$ cat src/rtl/pipe_stage_pkg.sv
// Shared pipeline-stage definitions: state encoding, occupancy width and the
// state-to-handshake decode reused by multi-entry buffers.
package pipe_stage_pkg;

    typedef enum logic [1:0] {
        EMPTY = 2'd0,
        FULL  = 2'd1,
        SKID  = 2'd2
    } state_t;

    localparam int OCC_W = 2;

    // in_ready drops only when the skid register is occupied.
    function automatic logic state_in_ready(input state_t s);
        return (s != SKID);
    endfunction

    function automatic logic state_out_valid(input state_t s);
        return (s == FULL) || (s == SKID);
    endfunction

endpackage

$ cat src/rtl/pipe_stage.sv
// Pipeline register with a valid/ready handshake and a 2-entry skid buffer.
// Every output decodes from flops only, so no input reaches an output combinationally.
module pipe_stage
    import pipe_stage_pkg::*;
#(
    parameter int               WIDTH       = 32,
    parameter logic [WIDTH-1:0] RESET_VALUE = '0
) (
    input  logic             clk,
    input  logic             rst,
    input  logic             flush,
    input  logic             in_valid,
    output logic             in_ready,
    input  logic [WIDTH-1:0] in_data,
    output logic             out_valid,
    input  logic             out_ready,
    output logic [WIDTH-1:0] out_data,
    output logic [OCC_W-1:0] occupancy
);

    // Handshake: a beat moves on a rising edge where valid and ready are both high.
    state_t           state_q, state_d;
    logic [WIDTH-1:0] main_q, main_d;
    logic [WIDTH-1:0] skid_q, skid_d;

    always_ff @(posedge clk or negedge rst) begin
        if (!rst) begin
            state_q <= EMPTY;
            main_q  <= RESET_VALUE;
            skid_q  <= RESET_VALUE;
        end else begin
            state_q <= state_d;
            main_q  <= main_d;
            skid_q  <= skid_d;
        end
    end

    always_comb begin
        state_d = state_q;
        main_d  = main_q;
        skid_d  = skid_q;
        if (flush) begin
            // Squash clears valid state only; data registers keep their contents.
            state_d = EMPTY;
        end else begin
            case (state_q)
                EMPTY: begin
                    if (in_valid) begin
                        main_d  = in_data;
                        state_d = FULL;
                    end
                end
                FULL: begin
                    if (in_valid && out_ready) begin
                        main_d = in_data;
                    end else if (out_ready) begin
                        state_d = EMPTY;
                    end else if (in_valid) begin
                        skid_d  = in_data;
                        state_d = SKID;
                    end
                end
                SKID: begin
                    if (out_ready) begin
                        main_d  = skid_q;
                        state_d = FULL;
                    end
                end
                default: state_d = EMPTY;
            endcase
        end
    end

    assign in_ready  = state_in_ready(state_q);
    assign out_valid = state_out_valid(state_q);
    assign out_data  = main_q;
    assign occupancy = state_q;

endmodule

$ cat config.mk
export PLATFORM = ihp-sg13g2
export DESIGN_NAME = pipe_stage
export DESIGN_NICKNAME = d
export VERILOG_FILES = /design/src/rtl/pipe_stage_pkg.sv /design/src/rtl/pipe_stage.sv
export SDC_FILE = /design/constraint.sdc
export NUM_CORES = 1
export LEC_CHECK = 0
export ABC_AREA = 1
export BUFFER_PORTS_ARGS = -buffer_cell sg13g2_buf_4
export CAP_MARGIN = 20
export CORE_MARGIN = 25
export CORE_UTILIZATION = 50
export CTS_BUF_LIST = sg13g2_buf_4 sg13g2_buf_8
export CTS_CLUSTER_DIAMETER = 40
export DETAILED_ROUTE_END_ITERATION = 7
export PLACE_DENSITY_LB_ADDON = 0.3
export REMOVE_ABC_BUFFERS = 1
export SYNTH_ARGS = -nofsm -noshare
export SYNTH_HDL_FRONTEND = slang
export SYNTH_SLANG_ARGS = --single-unit
$ cat constraint.sdc
create_clock -name clk -period 1.6 [get_ports clk]
set_input_delay 0.16 -clock clk [delete_from_list [all_inputs] [get_ports clk]]
set_output_delay 0.16 -clock clk [all_outputs]
set_load 0.01 [all_outputs]
==> results of run 1 <==
## synthesized netlist by cell type, drive strengths merged
library cell | count | area share
a21oi | 53 | 0.088
buf | 21 | 0.045
dfrbpq | 66 | 0.59
inv | 37 | 0.038
nand2 | 56 | 0.075
nand2b | 1 | 0.0017
nand3 | 4 | 0.0067
nand4 | 1 | 0.0020
nor2 | 54 | 0.073
nor2b | 1 | 0.0017
nor3 | 1 | 0.0030
o21ai | 44 | 0.073
## final cells by class
| class | instances | area, um^2 | share of cell area |
|---|---|---|---|
| sequential | 66 | 3230 | 0.449 |
| multi-input combinational | 215 | 1760 | 0.245 |
| timing repair buffer | 123 | 1530 | 0.213 |
| clock buffer | 17 | 392 | 0.0544 |
| inverter | 37 | 207 | 0.0287 |
| clock inverter | 14 | 76.2 | 0.0106 |
## placed cells by master (no fill, tap or decap), drive strengths merged
master and count:
buf 131, dfrbpq 66, nand2 56, nor2 54, a21oi 53, inv 51
o21ai 44, dlygate4sd3 9, nand3 4, nand2b 1, nor3 1, nor2b 1
nand4 1
## metal layers
metal / wire (um) / part of all wire
Metal5: 0 / 0
Metal4: 133 / 0.013
Metal3: 4550 / 0.43
Metal2: 5870 / 0.56
## worst max-delay path, cell delays in order (launching register included)
cell and delay (ns):
dfrbpq_1 0.27, nand2_1 0.21, buf_1 0.21, buf_1 0.16, buf_4 0.11
## worst paths after layout
kind / startpoint / slack (ns) / endpoint / cells after the start
setup / recovery: occupancy[1]$_DFFE_PN0P_ / 0.15 / in_ready / 4
hold / removal: in_data[29] / 0.01 / skid_q[29]$_DFFE_PN0P_ / 3
setup reg to reg: occupancy[0]$_DFFE_PN0P_ / 0.35 / out_data[13]$_DFFE_PN0P_ / 8
hold reg to reg: skid_q[7]$_DFFE_PN0P_ / 0.29 / skid_q[7]$_DFFE_PN0P_ / 2
max in group asynchronous: rst / 0.70 / skid_q[8]$_DFFE_PN0P_ / 4
min in group asynchronous: rst / 0.39 / out_data[9]$_DFFE_PN0P_ / 2
## registers in the layout (all words and copies together), names as in the netlist
signal,count
out_data,32
occupancy,2
skid_q,32
## stage by stage
step	worst slack, ns	instance area, um^2	cells	hold WS [ns]	setup TNS (ns)
finish	0.154	7200	472	0.0128	0
global route	0.0107	7200	472	0.000458	0
detailed placement	0.342	6590	432	0.283	0
global placement	0.412	6590	432	0.278	0
floorplan	-0.414	5200	318	0.257	-13.71
CTS	0.120	7070	464	0.000178	0
## what timing repair did
item / 4_1_cts / 5_1_grt
hold buffers: 1 / 8
endpoints found under the hold margin: 1 / 10
gates resized for setup: 0 / 0
## kinds of logic after synthesis
group,after synthesis,share of synthesized area
AOI/OAI and AO/OA,97,0.162
and+or+nand+nor,118,0.162
buffers and inverters,58,0.0826
DFF,66,0.594
## power by group
group / switching, mW / internal, mW
clock network: 0.475 / 0.779
registers: 0.205 / 3.19
logic: 0.567 / 0.602
total: 1.25 / 4.57
==> reports/results.tsv, run 1 <==
metric	value	unit
status	finished, violations left	
violations	fanout limit	
drv_cap	0	
cts_tree	done	
hold_viol	0	
ys_seq_elements	66	
dp_hpwl	8460	um
cp_max_fo	8	
fin_crit_sh	0.904	
die_x	154	um
final.setup_skew	0.00250	ns
worst_pin_slew	0.265	ns
finalWirelength	10600	um
use_metal3	0.0967	
synth.yosys.warnings	1	
grt_max_degree	17	
area_growth	32.2	%
cp_data_arrival_time	1.29	ns
drtIter0Drc	174	
synth_cell_types	17	
via_count	2558	
crit_type	register to output port	
cts_root_buffer	buf_4	
grtUsagemetal2	0.164	
power_density	808	nW/um^2
clock-sinks	66	
netlist_area	5450	um^2
netlist_instances	339	
globalRoutemetal4Util	0	
fmax	691	MHz
drv_fanout	1	
nets	497	
routed_via_density	5.42	
power	5.82	mW
clock_path_buffers	2	
relSlewSlack	0.894	
start_kind	register	
ys_seq_area_frac	0.594	
cp-end-kind	output port	
top_usage_layer	Metal2	
grt_util_all_layers	0.0632	
grt_pass1_wl	16600	um
utilization	0.681	
layout_min_cycle_time	1.45	ns
cts_made_buffers	17	
critPathRequiredTime	1.44	ns
start_util	0.515	
htreeDepth	4	
drt_first_pass_iters	4	
postCtsSetupBuffers	0	
first_global_vias	2567	
grt_setup_unrepaired	false	
clk_latency	0.33	ns
drc	0	
hold_path_class	input port to register	
p_leak	265	nW
antenna_left	0	
antenna_found_initial	0	
cts.clk_slew.worst_paths	0.03	ns
avgSynthCellArea	16.1	um^2
n_tap_cell	0	
antenna_cells	0	
rows	27	
final_max_slew_viol_count	0	
irDropWorstVdd	0.00703	V
die_area	23800	um^2
post_drt_wl_per_cell	22.4	um
setup_violations	0	
port_buffers	72	
nFillCells	526	
io_pins	73	
drive_gt1_frac	0.212	
place.gp.congestion	0.506	
die-height	154	um
coreArea	10600	um^2
gr-total-overflow	0	
Note: power is estimated with default switching activity, not from simulation.
==> run 2: changes to the inputs <==
--- a/config.mk
+++ b/config.mk
@@ -9,7 +9,7 @@
 export BUFFER_PORTS_ARGS = -buffer_cell sg13g2_buf_4
 export CAP_MARGIN = 20
 export CORE_MARGIN = 25
-export CORE_UTILIZATION = 50
+export CORE_UTILIZATION = 40
 export CTS_BUF_LIST = sg13g2_buf_4 sg13g2_buf_8
 export CTS_CLUSTER_DIAMETER = 40
 export DETAILED_ROUTE_END_ITERATION = 7
==> run 2 against run 1 <==
Against the previous run:
- the run still ends with fanout limit unresolved
- routed wire length down 0.60%
- die area is 17% higher
- critical path depth is the same
- combinational power about the same
- power is 0.24% lower
- global-route usage fell by 1.1 points
- clock-buffer cell count stayed put
- via count shrank 2.1%
- critical endpoint unchanged
- largest power group unchanged
==> reports/results.tsv, run 2 (same netlist as run 1, synthesis figures left out) <==
metric	value	unit	change
clock_path_buffers	2		unchanged
grt_pass1_wl	16400	um	was 16600 um
postCtsSetupBuffers	0		unchanged
die_x	167	um	was 154 um
utilization	0.562		was 0.681
top_layer_used	Metal5		was Metal4
fin_crit_sh	0.887		was 0.904
setup_violations	0		unchanged
cts.repair.resized	0		unchanged
n_tap_cell	0		unchanged
fmax	705	MHz	was 691 MHz
antenna_cells	0		unchanged
crit_family	buffers and inverters		unchanged
die-height	167	um	was 154 um
cp-end-kind	output port		unchanged
port_buffers	72		unchanged
cp_data_arrival_time	1.26	ns	was 1.29 ns
ff2ff_path_depth	7		was 8
cts.clk_slew.worst_paths	0.03	ns	about the same
drv_cap	0		unchanged
clock-sinks	66		unchanged
crit_slowest_cell	dfrbpq_1		unchanged
finalSetupTns	0	ns	unchanged
grt_max_degree	17		unchanged
critical-path-max-stage-delay	0.26	ns	was 0.27 ns
htreeDepth	4		unchanged
coreArea	13200	um^2	was 10600 um^2
drc	0		unchanged
antenna_left	0		unchanged
clk_latency	0.33	ns	about the same
wl_metal3	4640	um	was 4550 um
irDropWorstVdd	0.00823	V	was 0.00703 V
power_density	784	nW/um^2	was 808 nW/um^2
cts_tree	done		unchanged
post_drt_wl_per_cell	21.4	um	was 22.4 um
crit_buf_inv	3		unchanged
first_global_vias	2600		was 2567
drive_gt1_frac	0.194		was 0.212
io_pins	73		unchanged
drv_fanout	1		unchanged
path_depth	4		unchanged
crit_type	register to output port		unchanged
p_leak	417	nW	was 265 nW
status	finished, violations left		unchanged
finalWirelength	10500	um	was 10600 um
cp_max_fo	8		unchanged
cts_hold_buf	7		was 1
hold_viol	0		unchanged
place.gp.congestion	0.489		was 0.506
grt_util_all_layers	0.0525		was 0.0632
wl_metal2	5760	um	was 5870 um
worst_pin_slew	0.297	ns	was 0.265 ns
drtIter0Drc	117		was 174
layout_min_cycle_time	1.42	ns	was 1.45 ns
routed_via_density	5.11		was 5.42
antenna_found_initial	0		unchanged
wl_metal4	88	um	was 133 um
hold_path_class	input port to register		unchanged
cts_made_buffers	17		unchanged
violations	fanout limit		unchanged
start_util	0.413		was 0.515
place_area	6610	um^2	was 6590 um^2
nets	515		was 497
area_growth	35.9	%	was 32.2%
cts_root_buffer	buf_4		unchanged
path_cells	nand2_1, buf_2, buf_1, buf_4		was nand2_1, buf_1, buf_1, buf_4
mostFrequentLayoutCell	buf_4		unchanged
finalInstanceArea	7400	um^2	was 7200 um^2
hold_path_depth	3		unchanged
drt_first_pass_iters	4		unchanged
grt_setup_unrepaired	false		unchanged
via_count	2504		was 2558
die_area	27800	um^2	was 23800 um^2
final_cell_mix	buf_4 (73), dfrbpq_1 (66), nand2_1 (56)		was buf_4 (74), dfrbpq_1 (66), nand2_1 (56)
final.setup_skew	0.00237	ns	was 0.00250 ns
final_max_slew_viol_count	0		unchanged
gr-total-overflow	0		unchanged
rows	30		was 27
power	5.80	mW	was 5.82 mW
relSlewSlack	0.882		was 0.894
critPathRequiredTime	1.44	ns	about the same
dp_hpwl	8220	um	was 8460 um
start_kind	register		unchanged
run 2: metrics by stage:
| step | cells | hold WS [ns] | setup slack (ns) |
|---|---|---|---|
| after global placement | 439 | 0.279 | 0.386 |
| after detailed placement | 439 | 0.283 | 0.340 |
| after global routing | 490 | 0.000991 | 0.0636 |
| after floorplan | 318 | 0.257 | -0.414 |
| after CTS | 477 | 0.0000996 | 0.148 |
| final | 490 | 0.0159 | 0.181 |
run 2: metal layers:
metal	track usage	up-vias
Metal1	-	1433
Metal2	0.129	1046
Metal3	0.0858	23
Metal4	0	2
Metal5	0	-
run 2: worst paths after layout:
kind                                     startpoint                       end  slack (ns)
hold / removal                          in_data[16]    skid_q[16]$_DFFE_PN0P_        0.02
hold reg to reg             out_data[7]$_DFFE_PN0P_   out_data[7]$_DFFE_PN0P_        0.29
max in group asynchronous                       rst  out_data[24]$_DFFE_PN0P_        1.04
min in group asynchronous                       rst  out_data[22]$_DFFE_PN0P_        0.04
setup / recovery           occupancy[1]$_DFFE_PN0P_                  in_ready        0.18
setup reg to reg           occupancy[0]$_DFFE_PN0P_    skid_q[11]$_DFFE_PN0P_        0.36
run 2: layout make-up:
cell class                      count  area, um^2
Sequential cell                    66        3230
Clock inverter                     14        76.2
Clock buffer                       17         392
Timing Repair Buffer              141        1730
Multi-Input combinational cell    215        1760
Inverter                           37         207
Fill cell                         722        5770
run 2: worst min-delay path, delay by kind of cell:
kind                   cells  cell delay [ns]
AOI/OAI and AO/OA          1             0.03
buffers and inverters      1             0.06
and+or+nand+nor            1             0.06
run 2: power by group:
group,total (mW),internal (mW),switching [mW]
sequential,3.38,3.19,0.194
clock,1.25,0.778,0.473
combinational,1.17,0.613,0.556
total,5.80,4.58,1.22
==> run 3: changes to the inputs <==
--- a/config.mk
+++ b/config.mk
@@ -8,8 +8,8 @@
 export ABC_AREA = 1
 export BUFFER_PORTS_ARGS = -buffer_cell sg13g2_buf_4
 export CAP_MARGIN = 20
-export CORE_MARGIN = 25
-export CORE_UTILIZATION = 40
+export CORE_MARGIN = 20
+export CORE_UTILIZATION = 57
 export CTS_BUF_LIST = sg13g2_buf_4 sg13g2_buf_8
 export CTS_CLUSTER_DIAMETER = 40
 export DETAILED_ROUTE_END_ITERATION = 7
==> run 3 against run 2 <==
Against the previous run:
- the flow still finishes with violations (fanout limit)
- core utilization rose by 21 points
- cell area fell by 3.7%
- maximum frequency rose by 2.7%
- worst setup slack improved by 0.037 ns
- via count fell by 0.72%
- flip-flop and latch count did not move
- routed wire length fell by 5.8%
- global-route usage rose by 2.2 points
- register-to-register slack barely moved
- critical path type unchanged
- critical endpoint unchanged
- largest cell class unchanged
==> reports/results.tsv, run 3 (same netlist as run 1, synthesis figures left out) <==
metric	value	unit	change
first_global_vias	2590		was 2600
postCtsSetupBuffers	0		unchanged
start_kind	register		unchanged
irDropWorstVdd	0.0113	V	was 0.00823 V
io_pins	73		unchanged
cts_root_buffer	buf_4		unchanged
drv_fanout	1		unchanged
utilization	0.775		was 0.562
antenna_left	0		unchanged
routed_via_density	5.27		was 5.11
clock_path_buffers	2		unchanged
violations	fanout limit		unchanged
port_buffers	72		unchanged
p_int	4.56	mW	was 4.58 mW
relSlewSlack	0.909		was 0.882
nets	497		was 515
p_leak	187	nW	was 417 nW
antenna_found_initial	0		unchanged
mostFrequentLayoutCell	buf_4		unchanged
layout_min_cycle_time	1.38	ns	was 1.42 ns
grt_pass1_wl	15800	um	was 16400 um
finalWirelength	9890	um	was 10500 um
critical-path-max-stage-delay	0.26	ns	about the same
via_count	2486		was 2504
dp_hpwl	8010	um	was 8220 um
grt_util_all_layers	0.0744		was 0.0525
drc	0		unchanged
cp_common_cell	buf_4		
status	finished, violations left		unchanged
final.setup_skew	0.00263	ns	was 0.00237 ns
clk_latency	0.32	ns	was 0.33 ns
rows	25		was 30
crit_family	buffers and inverters		unchanged
critPathRequiredTime	1.44	ns	about the same
fmax	724	MHz	was 705 MHz
pre_cts_slack	0.374	ns	was 0.340 ns
p_clk_frac	0.213		was 0.216
cts_made_buffers	17		unchanged
p_comb_frac	0.198		was 0.202
drt_first_pass_iters	4		unchanged
htreeDepth	4		unchanged
grt_setup_unrepaired	false		unchanged
crit_buf_inv	3		unchanged
hold_path_class	input port to register		unchanged
cp_max_fo	7		was 8
final_cell_mix	buf_4 (74), dfrbpq_1 (66), nand2_1 (56)		was buf_4 (73), dfrbpq_1 (66), nand2_1 (56)
n_tap_cell	0		unchanged
start_util	0.592		was 0.413
power_density	809	nW/um^2	was 784 nW/um^2
crit_slowest_cell	dfrbpq_1		unchanged
coreArea	9210	um^2	was 13200 um^2
drv_cap	0		unchanged
grt_max_degree	17		unchanged
power_frac_seq	0.588		was 0.583
worst_pin_slew	0.229	ns	was 0.297 ns
cts.repair.resized	0		unchanged
fin_crit_sh	0.863		was 0.887
die_area	19000	um^2	was 27800 um^2
setup_violations	0		unchanged
crit_type	register to output port		unchanged
finalSetupTns	0	ns	unchanged
place.gp.congestion	0.534		was 0.489
cp-end-kind	output port		unchanged
final_max_slew_viol_count	0		unchanged
p_sw_frac	0.210		was 0.211
drive_gt1_frac	0.201		was 0.194
switchingPower	1.21	mW	was 1.22 mW
drtIter0Drc	98		was 117
post_drt_wl_per_cell	20.9	um	was 21.4 um
die-height	138	um	was 167 um
cp_data_arrival_time	1.22	ns	was 1.26 ns
antenna_cells	0		unchanged
timing.hold.ws	0.0197	ns	was 0.0159 ns
cts.clk_slew.worst_paths	0.03	ns	about the same
die_x	138	um	was 167 um
area_growth	31.0	%	was 35.9%
power	5.77	mW	was 5.80 mW
path_cells	nand2_1, buf_4, buf_1, buf_4		was nand2_1, buf_2, buf_1, buf_4
worst_slack	0.219	ns	was 0.181 ns
gr-total-overflow	0		unchanged
clock-sinks	66		unchanged
cts_tree	done		unchanged
hold_viol	0		unchanged
## run 3: cell count changes in the layout (fill, tap and decap cells not counted), sizes merged
cell / before / now
dlygate4sd3: 20 / 4
buf: 138 / 136
## run 3: layout make-up
type	count	area, um^2
clock buffers	17	392
clock inverters	14	76.2
fillers	387	2070
inverters	37	207
multi-input cells	215	1760
flip-flops and latches	66	3230
repair buffers	123	1460
## run 3: path summary, 6_finish.rpt
kind	start	endpoint	slack, ns	depth (start not counted)
worst max-delay path	occupancy[1]$_DFFE_PN0P_	in_ready	0.22	4
worst min-delay path	in_data[27]	skid_q[27]$_DFFE_PN0P_	0.02	3
worst max register to register	occupancy[1]$_DFFE_PN0P_	out_data[19]$_DFFE_PN0P_	0.35	8
worst min register to register	out_data[6]$_DFFE_PN0P_	out_data[6]$_DFFE_PN0P_	0.29	2
max in group asynchronous	rst	out_data[2]$_DFFE_PN0P_	0.66	4
min in group asynchronous	rst	out_data[19]$_DFFE_PN0P_	0.39	2
## run 3: worst reg2reg max path, stage delays in order, from the launching register on
cell and delay [ns]:
dfrbpq_1 0.26, nand3_1 0.14, nand2_1 0.06, nand2_1 0.06, nand2_1 0.13, buf_1 0.16
buf_1 0.18, nand2_1 0.08, o21ai_1 0.05
## run 3: timing repair
item                                   CTS  global route
setup endpoints to repair                0             0
hold buffers                             1             3
endpoints found under the hold margin    1             3
## run 3: through the flow
stage,cells,area (um^2)
floorplan,318,5200
global placement,436,6590
detailed placement,437,6600
CTS,469,7090
global route,472,7130
finish,472,7130
## run 3: power by group through the flow
stage / Clock, mW / Sequential, mW / Combinational [mW]
global placement: 0 / 3.40 / 1.11
detailed placement: 0 / 3.42 / 1.15
finish: 1.23 / 3.39 / 1.14
global route: 1.33 / 3.44 / 1.28
CTS: 1.26 / 3.40 / 1.16
floorplan: 0 / 3.42 / 0.467
## run 3: per-layer routing
| layer | GRT usage | up-vias | routed length (um) | share of wire |
|---|---|---|---|---|
| Metal5 | 0 | - | 0 | 0 |
| Metal2 | 0.200 | 1062 | 5640 | 0.57 |
| Metal1 | - | 1401 | - | - |
| Metal3 | 0.109 | 23 | 4100 | 0.41 |
| Metal4 | 0 | 0 | 150 | 0.015 |
